**config.mk**
```make
export PLATFORM = asap7
export DESIGN_NAME = pipe_stage_buffer
export DESIGN_NICKNAME = d
export VERILOG_FILES = /design/src/rtl/pipe_pkg.sv /design/src/rtl/sat_counter.sv /design/src/rtl/pipe_stage_buffer.sv
export SDC_FILE = /design/constraint.sdc
export NUM_CORES = 1
export LEC_CHECK = 0
export BUFFER_PORTS_ARGS = -buffer_cell BUFx2_ASAP7_75t_R
export CORE_ASPECT_RATIO = 1.25
export CORE_UTILIZATION = 52
export CORNER = TC
export DETAILED_ROUTE_END_ITERATION = 10
export PLACE_DENSITY_LB_ADDON = 0.3
export SLEW_MARGIN = 20
export SYNTH_ARGS = -nofsm -noshare
export SYNTH_HDL_FRONTEND = slang
export SYNTH_HIERARCHICAL = 1
export SYNTH_MINIMUM_KEEP_SIZE = 0
export SYNTH_SLANG_ARGS = --single-unit
```
**constraint.sdc**
```tcl
# times in ps, capacitances in fF
create_clock -name Clk -period 350 [get_ports Clk]
set_clock_uncertainty 10 [all_clocks]
set_input_delay 52.5 -clock Clk [delete_from_list [all_inputs] [get_ports Clk]]
set_output_delay 52.5 -clock Clk [all_outputs]
set_load 5 [all_outputs]
```
**src/rtl/pipe_pkg.sv**
```systemverilog
// Shared definitions for inter-stage pipeline buffers: occupancy states and the
// NOP encoding that is injected as a bubble.
package pipe_pkg;

   typedef enum logic [1:0] {
      ST_EMPTY = 2'd0,
      ST_ONE   = 2'd1,
      ST_TWO   = 2'd2
   } buf_state_e;

   localparam logic [31:0] NOP_INSTR = 32'h0000_0000;

   // Occupancy of a skid buffer in a given state; handy for debug taps.
   function automatic logic [1:0] state_occupancy(input buf_state_e st);
      logic [1:0] occ;
      occ = 2'd0;
      case (st)
         ST_ONE:  occ = 2'd1;
         ST_TWO:  occ = 2'd2;
         default: occ = 2'd0;
      endcase
      return occ;
   endfunction

endpackage

```
**src/rtl/sat_counter.sv**
```systemverilog
// Saturating up-counter with asynchronous active-low clear, used for pipeline
// performance-debug counters such as the bubble count.
module sat_counter #(
   parameter int W = 16
) (
   input  logic         clk,
   input  logic         rst_n,
   input  logic         inc,
   output logic [W-1:0] count
);

   logic [W-1:0] count_q;
   logic [W-1:0] count_d;

   always_comb begin
      count_d = count_q;
      if (inc && (count_q != {W{1'b1}})) begin
         count_d = count_q + W'(1);
      end
   end

   always_ff @(posedge clk or negedge rst_n) begin
      if (!rst_n) begin
         count_q <= '0;
      end else begin
         count_q <= count_d;
      end
   end

   assign count = count_q;

endmodule

```
**src/rtl/pipe_stage_buffer.sv**
```systemverilog
// Valid/ready pipeline register carrying PC+4 and instruction between stages,
// with an optional two-entry skid mode, NOP-injecting flush and bubble counter.
module pipe_stage_buffer
   import pipe_pkg::*;
#(
   parameter int PC_W    = 32,
   parameter int INSTR_W = 32,
   parameter int SKID    = 1,
   parameter int CNT_W   = 16
) (
   input  logic               Clk,
   input  logic               Reset,
   input  logic               InValid,
   output logic               InReady,
   input  logic [PC_W-1:0]    PCAddResult,
   input  logic [INSTR_W-1:0] Instruction,
   input  logic               flushControl,
   output logic               OutValid,
   input  logic               OutReady,
   output logic [PC_W-1:0]    PCAddResultOut,
   output logic [INSTR_W-1:0] InstructionOut,
   output logic [CNT_W-1:0]   BubbleCount
);

   localparam logic [INSTR_W-1:0] NOP_W = INSTR_W'(NOP_INSTR);

   logic               out_valid;
   logic               in_ready;
   logic [PC_W-1:0]    head_pc;
   logic [INSTR_W-1:0] head_instr;

   generate
      if (SKID != 0) begin : g_skid
         buf_state_e         state_q, state_d;
         logic               ready_q, ready_d;
         logic               accept, consume;
         logic [PC_W-1:0]    head_pc_q, head_pc_d, skid_pc_q, skid_pc_d;
         logic [INSTR_W-1:0] head_instr_q, head_instr_d, skid_instr_q, skid_instr_d;

         // Ready comes straight from a flop so OutReady never reaches InReady.
         assign accept  = InValid && ready_q;
         assign consume = (state_q != ST_EMPTY) && OutReady;

         always_ff @(posedge Clk or negedge Reset) begin
            if (!Reset) begin
               state_q <= ST_EMPTY;
               ready_q <= 1'b1;
            end else begin
               state_q <= state_d;
               ready_q <= ready_d;
            end
         end

         always_comb begin
            state_d = state_q;
            case (state_q)
               ST_EMPTY: begin
                  if (accept) state_d = ST_ONE;
               end
               ST_ONE: begin
                  if (accept && !consume)      state_d = ST_TWO;
                  else if (!accept && consume) state_d = ST_EMPTY;
               end
               ST_TWO: begin
                  if (consume) state_d = ST_ONE;
               end
               default: state_d = ST_EMPTY;
            endcase
            if (flushControl) state_d = ST_EMPTY;
            ready_d = (state_d != ST_TWO);
         end

         always_comb begin
            out_valid  = (state_q != ST_EMPTY);
            in_ready   = ready_q;
            head_pc    = head_pc_q;
            head_instr = head_instr_q;
         end

         always_comb begin
            head_pc_d    = head_pc_q;
            head_instr_d = head_instr_q;
            skid_pc_d    = skid_pc_q;
            skid_instr_d = skid_instr_q;
            if (flushControl) begin
               head_pc_d    = '0;
               head_instr_d = NOP_W;
               skid_pc_d    = '0;
               skid_instr_d = NOP_W;
            end else begin
               case (state_q)
                  ST_EMPTY: begin
                     if (accept) begin
                        head_pc_d    = PCAddResult;
                        head_instr_d = Instruction;
                     end
                  end
                  ST_ONE: begin
                     if (accept && consume) begin
                        head_pc_d    = PCAddResult;
                        head_instr_d = Instruction;
                     end else if (accept) begin
                        skid_pc_d    = PCAddResult;
                        skid_instr_d = Instruction;
                     end
                  end
                  ST_TWO: begin
                     if (consume) begin
                        head_pc_d    = skid_pc_q;
                        head_instr_d = skid_instr_q;
                     end
                  end
                  default: ;
               endcase
            end
         end

         always_ff @(posedge Clk) begin
            head_pc_q    <= head_pc_d;
            head_instr_q <= head_instr_d;
            skid_pc_q    <= skid_pc_d;
            skid_instr_q <= skid_instr_d;
         end
      end else begin : g_single
         logic               valid_q, valid_d;
         logic               accept, consume;
         logic [PC_W-1:0]    head_pc_q, head_pc_d;
         logic [INSTR_W-1:0] head_instr_q, head_instr_d;

         assign accept  = InValid && in_ready;
         assign consume = valid_q && OutReady;

         always_comb begin
            out_valid    = valid_q;
            in_ready     = !valid_q || OutReady;
            head_pc      = head_pc_q;
            head_instr   = head_instr_q;
         end

         always_comb begin
            valid_d      = valid_q;
            head_pc_d    = head_pc_q;
            head_instr_d = head_instr_q;
            if (flushControl) begin
               valid_d      = 1'b0;
               head_pc_d    = '0;
               head_instr_d = NOP_W;
            end else if (accept) begin
               valid_d      = 1'b1;
               head_pc_d    = PCAddResult;
               head_instr_d = Instruction;
            end else if (consume) begin
               valid_d      = 1'b0;
            end
         end

         always_ff @(posedge Clk or negedge Reset) begin
            if (!Reset) begin
               valid_q <= 1'b0;
            end else begin
               valid_q <= valid_d;
            end
         end

         always_ff @(posedge Clk) begin
            head_pc_q    <= head_pc_d;
            head_instr_q <= head_instr_d;
         end
      end
   endgenerate

   // Payloads are masked so an empty buffer always presents a NOP.
   assign OutValid       = out_valid;
   assign InReady        = in_ready;
   assign PCAddResultOut = out_valid ? head_pc : '0;
   assign InstructionOut = out_valid ? head_instr : NOP_W;

   sat_counter #(
      .W(CNT_W)
   ) u_bubble_cnt (
      .clk  (Clk),
      .rst_n(Reset),
      .inc  (!out_valid),
      .count(BubbleCount)
   );

endmodule

```
==> impl_metrics.tcl, run 1 <==
set metrics [dict create \
    fp.dieW_um 15.3 \
    io_pins 151 \
    power_per_cell_area_nw_per_um2 10500 \
    synth_seq_cells 147 \
    rsz0062_at_grt "false" \
    cp_max_fo 12 \
    grt_util_all_layers 0.113 \
    max_freq_mhz 3010 \
    most-common-layout-cells "BUFx2 (216), DFFHQNx1 (128), OR3x1 (76)" \
    clkTransAtPathRegs_ps 17 \
    place_ws_ps 38.4 \
    cts-root-buf "BUFx4" \
    placed_cells 1059 \
    portBuffers 150 \
    start_util 0.525 \
    syn_area_per_cell_um2 0.134 \
    grt_pass1_vias 8430 \
    final_core_util 0.619 \
    insertion_delay_ps 85 \
    cts.sinks 147 \
    hold_path_class "primary input to flop" \
    yosysSeqAreaShare 0.389 \
    timing.hold.ws_ps 8.06 \
    synthDistinctLibCells 26 \
    slew_headroom 0.446 \
    h-tree-depth 4 \
    cp-start-kind "flop" \
    num_antenna_cells 0 \
    first_iter_violations 202 \
    setup_slack_ps 17.4 \
    cts_tree "done" \
    grt_pass1_wl_um 4120 \
    cp-end-kind "output port" \
    drv_cap 0 \
    wl_per_cell_um 2.24 \
    synth_warnings 33 \
    tightest_slew_ps 177 \
    layout.nets 1096 \
    vias_per_cell 7.78 \
    drt-total-wl_um 2600 \
    fin_cells 1161 \
    tns_ps 0 \
    drc 0 \
    critPathKind "flop to output port" \
    power_leakage_nw 114 \
    fp.dieH_um 18.6 \
    setup_violations 0 \
    cts.path.max_buffers 2 \
    vdd_drop_max_mv 3.52 \
    ant_nets 0 \
    area_growth_syn_to_layout_pct 18.0 \
    cts_buffers 17 \
    dieArea_um2 284 \
    p_total_mw 1.41 \
    dpl-instance-area_um2 124 \
    stdcell_area_um2 135 \
    rows 61 \
    via_count 9032 \
    slew_viol_final 0 \
    grt_max_degree 82 \
    crit_arrival_ps 270 \
    drive_above_1_share 0.345 \
    period_share 0.950 \
    finalHoldViolations 0 \
    syn_area_um2 114 \
    place_hpwl_um 1590 \
    first_pass_iters 4 \
    outcome "complete, no violations" \
    synth_cells 852 \
    gp_congestion 0.533 \
    layout_commonest_cell "BUFx2" \
    gr-total-overflow 0 \
    critical_path_required_ps 288 \
    period_needed_ps 333 \
    core_area_um2 218 \
]
## state kept, by name, summed over array words and instances, names as in the netlist
signal / flops
g_skid.head_instr_q: 32
g_skid.state_q: 2
u_bubble_cnt/count: 16
g_skid.skid_instr_q: 32
InReady: 1
g_skid.head_pc_q: 32
g_skid.skid_pc_q: 32
## synthesized netlist by cell type
master	number	area share
OR5x1	2	0.0020
NOR2x1	66	0.050
NOR3x1	3	0.0042
AND2x4	1	0.0013
OA21x2	6	0.0054
TIEHIx1	2	0.00077
AND4x1	1	0.00089
BUFx3	7	0.0054
BUFx6f	13	0.017
INVx1	24	0.0092
AO21x1	3	0.0023
DFFHQNx1	128	0.33
AND3x1	3	0.0023
AO32x1	64	0.065
OAI21x1	67	0.068
NAND2x1	66	0.050
INVx2	1	0.00051
OA211x2	65	0.066
AOI21x1	65	0.066
DFFASRHQNx1	19	0.063
BUFx2	87	0.055
OR4x1	73	0.065
AND2x2	1	0.00077
XNOR2x2	5	0.0070
OR3x1	76	0.058
XNOR2x1	4	0.0061
## layout make-up
type / count / area (um2)
Clock inverter: 8 / 0.700
Inverter: 25 / 1.17
Fill cell: 1151 / 83.0
Clock buffer: 23 / 4.97
Multi-Input combinational cell: 571 / 59.8
Tap cell: 122 / 3.56
Tie cell: 19 / 0.831
Timing Repair Buffer: 246 / 19.4
Sequential cell: 147 / 44.5
## critical path: stages (launching register included)
cell         delay (ps)
DFFASRHQNx1          65
AND2x6               34
BUFx3                32
NOR2x1               18
BUFx2                31
## cells by family after synthesis
kind of cell / after synthesis / share of synthesized area
xor+xnor: 9 / 0.0131
other cells: 2 / 0.000765
simple gates: 292 / 0.236
compound gates: 270 / 0.274
flops: 147 / 0.389
buf+inv: 132 / 0.0871
## report_power, final
group	switching, mW	internal (mW)
Clock	0.208	0.308
Combinational	0.188	0.134
Sequential	0.0323	0.541
## routing by layer
layer	track usage	wire length, um	vias to the layer above
M7	0	0	-
M3	0.233	1340	634
M6	0	0	0
M4	0.0337	276	110
M1	-	-	3455
M2	0.252	899	4831
M5	0.0299	87	2
## worst paths after layout
path                                        start                      to  slack [ps]  cells after the start
setup reg to reg                g_skid.state_q[1]    g_skid.skid_pc_q[15]          24                      6
hold / removal                     PCAddResult[8]     g_skid.skid_pc_q[8]           8                      3
max in group asynchronous                   Reset                 InReady         255                      4
hold reg to reg            u_bubble_cnt/count[15]  u_bubble_cnt/count[15]          49                      1
setup / recovery                g_skid.state_q[1]      PCAddResultOut[12]          17                      4
min in group asynchronous                   Reset   u_bubble_cnt/count[9]          14                      4
## what timing repair did
| item | CTS | global route |
|---|---|---|
| pin swaps | 0 | 1 |
| hold buffers | 67 | 0 |
| cloned | 0 | 0 |
| resized for setup | 5 | 1 |
| endpoints found under the setup margin | 52 | 52 |
| setup buffers | 2 | 2 |
| hold endpoints to repair | 143 | 0 |
Note: power is estimated with default switching activity, not from simulation.
==> inputs of run 2 (changes only) <==
--- a/config.mk
+++ b/config.mk
@@ -11,6 +11,7 @@
 export CORNER = TC
 export DETAILED_ROUTE_END_ITERATION = 10
 export PLACE_DENSITY_LB_ADDON = 0.3
+export SETUP_SLACK_MARGIN = 30.0
 export SLEW_MARGIN = 20
 export SYNTH_ARGS = -nofsm -noshare
 export SYNTH_HDL_FRONTEND = slang
==> impl_metrics.tcl, run 2 (synthesis gave the netlist of run 1 again) <==
set metrics [dict create \
    outcome "complete, no violations" \
    grt_pass1_vias 8287 \
    grt_util_all_layers 0.109 \
    cp-start-kind "flop" \
    power_leakage_nw 121 \
    fp.dieH_um 18.6 \
    layout.nets 1099 \
    via_count 9033 \
    first_iter_violations 252 \
    vdd_drop_max_mv 4.51 \
    path_cells "BUFx3, BUFx6f, OR3x1, BUFx4f, AO32x1, AOI21x1" \
    tns_ps 0 \
    cts_buffers 17 \
    cp_max_fo 40 \
    drv_cap 0 \
    gp_congestion 0.548 \
    portBuffers 150 \
    p_total_mw 1.44 \
    timing.hold.ws_ps 8.04 \
    vias_per_cell 7.75 \
    rsz0062_at_grt "true" \
    crit_arrival_ps 378 \
    most-common-layout-cells "BUFx2 (154), DFFHQNx1 (128), OR3x1 (76)" \
    cts.sinks 147 \
    h-tree-depth 4 \
    max_freq_mhz 3080 \
    crit_path_top_delay_cell "DFFASRHQNx1" \
    fp.dieW_um 15.3 \
    crit_buf_inv 3 \
    place_hpwl_um 1590 \
    tightest_slew_ps 197 \
    core_area_um2 218 \
    finalHoldViolations 0 \
    area_growth_syn_to_layout_pct 20.5 \
    setup_slack_ps 25.0 \
    dieArea_um2 284 \
    period_share 0.928 \
    cpPeakStageDelay_ps 64 \
    drc 0 \
    drive_above_1_share 0.355 \
    first_pass_iters 4 \
    cp-end-kind "flop" \
    slew_viol_final 0 \
    drt-total-wl_um 2600 \
    place_ws_ps 34.7 \
    period_needed_ps 325 \
    fillers 1137 \
    layout_commonest_cell "BUFx2" \
    grt_pass1_wl_um 4040 \
    critical_path_required_ps 403 \
    crit_family "buffers and inverters" \
    hold_path_class "primary input to flop" \
    grt_max_degree 87 \
    io_pins 151 \
    start_util 0.525 \
    clkTransAtPathRegs_ps 18 \
    rows 61 \
    power_per_cell_area_nw_per_um2 10400 \
    slew_headroom 0.383 \
    insertion_delay_ps 84 \
    gr-total-overflow 0 \
    num_antenna_cells 0 \
    cts.path.max_buffers 2 \
    wl_per_cell_um 2.23 \
    cts-root-buf "BUFx4" \
    ant_nets 0 \
    cts_tree "done" \
    critPathKind "flop to flop" \
    setup_violations 0 \
]
## run 2: changes by cell type in the layout (fill, tap and decap cells not counted), sizes merged
cell / change
BUF: +4
## run 2: worst paths after layout
path	cells after the start	slack (ps)	from	end
worst max-delay path	6	25	g_skid.state_q[1]	g_skid.head_instr_q[15]
worst min-delay path	3	8	PCAddResult[14]	g_skid.skid_pc_q[14]
worst max register to register	6	25	g_skid.state_q[1]	g_skid.head_instr_q[15]
worst min register to register	1	50	u_bubble_cnt/count[15]	u_bubble_cnt/count[15]
max in group asynchronous	4	255	Reset	InReady
min in group asynchronous	4	14	Reset	u_bubble_cnt/count[10]
## run 2: what timing repair did
| action | in CTS | in global routing |
|---|---|---|
| pin swaps | 1 | 7 |
| setup buffers | 3 | 0 |
| endpoints found under the hold margin | 139 | 0 |
| hold buffers | 67 | 0 |
| gates resized for setup | 57 | 47 |
| gates cloned | 0 | 2 |
| endpoints found under the setup margin | 53 | 98 |
## run 2: layout make-up
type                       instances  area [um2]  share of cell area
clock inverter                     8       0.685             0.00497
inverter                          25        1.17             0.00847
timing repair buffer             249        21.5               0.156
multi-input combinational        571        60.3               0.438
clock buffer                      24        5.23              0.0380
sequential                       147        44.5               0.323
tap                              122        3.56              0.0258
tie                               19       0.831             0.00603
## run 2: worst min-delay path, cell delays in order
cell,delay (ps)
BUFx2,15
BUFx2,19
OA211x2,30
## run 2: power breakdown
| group | total [mW] | internal [mW] | switching [mW] | leakage, nW |
|---|---|---|---|---|
| combinational | 0.333 | 0.142 | 0.190 | 81.1 |
| sequential | 0.575 | 0.541 | 0.0338 | 31.6 |
| clock | 0.532 | 0.325 | 0.207 | 8.72 |
| total | 1.44 | 1.01 | 0.431 | 121 |
## run 2: per-stage QoR
stage                     instances   util  instance area (um2)
after floorplan                 869      -                  115
after global placement         1061  0.568                  124
after detailed placement       1061  0.568                  124
after CTS                      1163  0.624                  136
after global routing           1165  0.632                  138
final                          1165  0.632                  138
## run 2: routing by layer
metal | vias up | global-route usage | wire, um
M7 | - | 0 | 0
M3 | 597 | 0.222 | 1320
M6 | 0 | 0 | 0
M2 | 4869 | 0.249 | 923
M4 | 104 | 0.0292 | 269
M5 | 0 | 0.0333 | 82
M1 | 3463 | - | -
==> inputs of run 3 (changes only) <==
--- a/config.mk
+++ b/config.mk
@@ -5,9 +5,10 @@
 export SDC_FILE = /design/constraint.sdc
 export NUM_CORES = 1
 export LEC_CHECK = 0
+export ABC_AREA = 1
 export BUFFER_PORTS_ARGS = -buffer_cell BUFx2_ASAP7_75t_R
-export CORE_ASPECT_RATIO = 1.25
-export CORE_UTILIZATION = 52
+export CORE_ASPECT_RATIO = 0.9
+export CORE_UTILIZATION = 53
 export CORNER = TC
 export DETAILED_ROUTE_END_ITERATION = 10
 export PLACE_DENSITY_LB_ADDON = 0.3
==> impl_metrics.tcl, run 3 <==
set metrics [dict create \
    outcome "complete, no violations" \
    timing.hold.ws_ps 3.74 \
    cts.sinks 147 \
    setup_violations 0 \
    first_pass_iters 4 \
    layout_commonest_cell "OAI21x1" \
    grt_max_degree 66 \
    cp-start-kind "flop" \
    gp_congestion 0.540 \
    period_needed_ps 325 \
    cp-end-kind "output port" \
    netlist_top_cells_count "OAI21x1 (265), INVx1 (151), AOI21x1 (135)" \
    core_area_um2 255 \
    syn_area_per_cell_um2 0.127 \
    critical_path_required_ps 288 \
    fp.dieW_um 18.9 \
    yosys.area_share.simple 0.206 \
    layout.nets 1336 \
    drv_cap 0 \
    place_hpwl_um 1770 \
    grt_pass1_vias 9000 \
    synth.most_common_cell "OAI21x1" \
    area_growth_syn_to_layout_pct 19.1 \
    drive_above_1_share 0.257 \
    worstReg2RegStart "g_skid.state_q[0]" \
    grt_pass1_wl_um 4420 \
    io_pins 151 \
    most-common-layout-cells "OAI21x1 (265), BUFx2 (153), INVx1 (150)" \
    slew_viol_final 0 \
    ys.flop_type "DFFHQNx1" \
    rsz0062_at_grt "true" \
    insertion_delay_ps 84 \
    power_frac_seq 0.379 \
    grt_util_all_layers 0.103 \
    start_util 0.535 \
    cp_max_fo 8 \
    synth_fa_ha_area_frac 0 \
    power_per_cell_area_nw_per_um2 9090 \
    yosys.area.top_type_share 0.274 \
    first_iter_violations 195 \
    pwr-share-clk 0.364 \
    hold_path_class "primary input to flop" \
    crit_arrival_ps 263 \
    rows 56 \
    cts_tree "done" \
    cts_buffers 17 \
    critPathKind "flop to output port" \
    async_flop_share 0.129 \
    dieArea_um2 326 \
    synth-compound-area-share 0.343 \
    p_switching_uw 488 \
    swShare 0.331 \
    p_comb_frac 0.257 \
    drt-total-wl_um 2740 \
    syn_area_um2 136 \
    via_count 9714 \
    gr-total-overflow 0 \
    synthDistinctLibCells 24 \
    drc 0 \
    synth_seq_cells 147 \
    yosysSeqAreaShare 0.326 \
    min-delay-start "PCAddResult[18]" \
    portBuffers 150 \
    synth_cells 1073 \
    synth_comb_area_leader "compound AO/OA/AOI/OAI gates" \
    period_share 0.930 \
    fp.dieH_um 17.2 \
    cp-startpoint "g_skid.state_q[0]" \
    wl_per_cell_um 1.96 \
    num_antenna_cells 0 \
    max_freq_mhz 3070 \
    fillers 1326 \
    tns_ps 0 \
    synth_top_area_cell "DFFHQNx1" \
    cts-root-buf "BUFx4" \
    ant_nets 0 \
    cts.path.max_buffers 2 \
    h-tree-depth 4 \
    synth.area.top_cells "DFFHQNx1 (27%), OAI21x1 (23%), AOI21x1 (12%), NAND3x1 (8.1%), NAND2x1 (5.6%)" \
    finalHoldViolations 0 \
    tightest_slew_ps 176 \
    slew_headroom 0.451 \
    intPower_uw 989 \
    clkTransAtPathRegs_ps 18 \
    power_leakage_nw 138 \
    synth-xor-area-share 0.0153 \
    vias_per_cell 6.98 \
    synth_warnings 33 \
    vdd_drop_max_mv 3.29 \
]
run 3: cell count changes after synthesis, sizes merged, moves of 64 or more:
cell / previous run / this run
OR3: 76 / 1
OR4: 73 / 0
AO32: 64 / 0
INV: 25 / 160
NAND3: 0 / 69
OA211: 65 / 0
OAI21: 67 / 265
AOI21: 65 / 135
run 3: worst paths after layout:
kind	to	slack [ps]	cells past startpoint
hold / removal	g_skid.skid_pc_q[18]	4	4
max in group asynchronous	u_bubble_cnt/count[2]	266	5
setup reg to reg	u_bubble_cnt/count[8]	46	8
setup / recovery	InstructionOut[16]	25	4
hold reg to reg	u_bubble_cnt/count[15]	51	1
min in group asynchronous	InReady	17	5
run 3: metrics by stage:
| stage | instance area [um2] | instances | setup slack [ps] | power, mW | utilization |
|---|---|---|---|---|---|
| floorplan | 137 | 1090 | 31.1 | 0.860 | - |
| global placement | 147 | 1286 | 55.3 | 0.922 | 0.578 |
| detailed placement | 147 | 1286 | 51.0 | 0.924 | 0.578 |
| CTS | 159 | 1390 | 24.7 | 1.47 | 0.626 |
| global route | 163 | 1392 | 14.7 | 1.51 | 0.638 |
| finish | 163 | 1392 | 24.7 | 1.48 | 0.638 |
run 3: kinds of logic (layout without fill, tap and decap cells):
family | count (synthesis) | count (layout)
buffers and inverters | 252 | 442
xor gates and xnor gates | 13 | 13
other | 2 | 19
DFF | 147 | 147
AOI/OAI and AO/OA | 402 | 402
and+or+nand+nor | 257 | 257
run 3: area by class of cell:
cell class | instances | area (um2) | share of cell area
timing repair buffer | 250 | 22.7 | 0.140
clock inverter | 8 | 0.656 | 0.00404
sequential | 147 | 44.5 | 0.274
tap | 112 | 3.27 | 0.0201
tie | 19 | 0.831 | 0.00511
clock buffer | 24 | 5.31 | 0.0327
inverter | 160 | 7.22 | 0.0444
multi-input combinational | 672 | 78.0 | 0.480
run 3: critical path, cell delays in order (launching register included):
cell	delay (ps)
DFFASRHQNx1	64
AND2x6	40
BUFx16f	28
NOR2x2	15
BUFx6f	20
run 3: metal layers:
layer / routed length (um) / share of wire / global-route usage / vias to the layer above
M1: - / - / - / 3821
M2: 1090 / 0.40 / 0.251 / 5259
M3: 1320 / 0.48 / 0.202 / 531
M4: 236 / 0.086 / 0.0234 / 101
M5: 89 / 0.033 / 0.0281 / 2
M6: 0 / 0 / 0 / 0
M7: 0 / 0 / 0 / -
run 3: repair_timing:
item                       CTS  global route
hold endpoints to repair   115             0
setup buffers                3             0
setup endpoints to repair   65            65
hold buffers                69             0
gates cloned                 0             2
pin swaps                    1             3
gates resized for setup     49            78
run 3: power by group through the flow:
stage                     Clock (mW)  Combinational [mW]  Sequential [mW]
after floorplan                    0               0.289            0.571
final                          0.538               0.379            0.560
after detailed placement           0               0.349            0.575
after global routing           0.555               0.396            0.562
after CTS                      0.540               0.368            0.560
after global placement             0               0.347            0.575
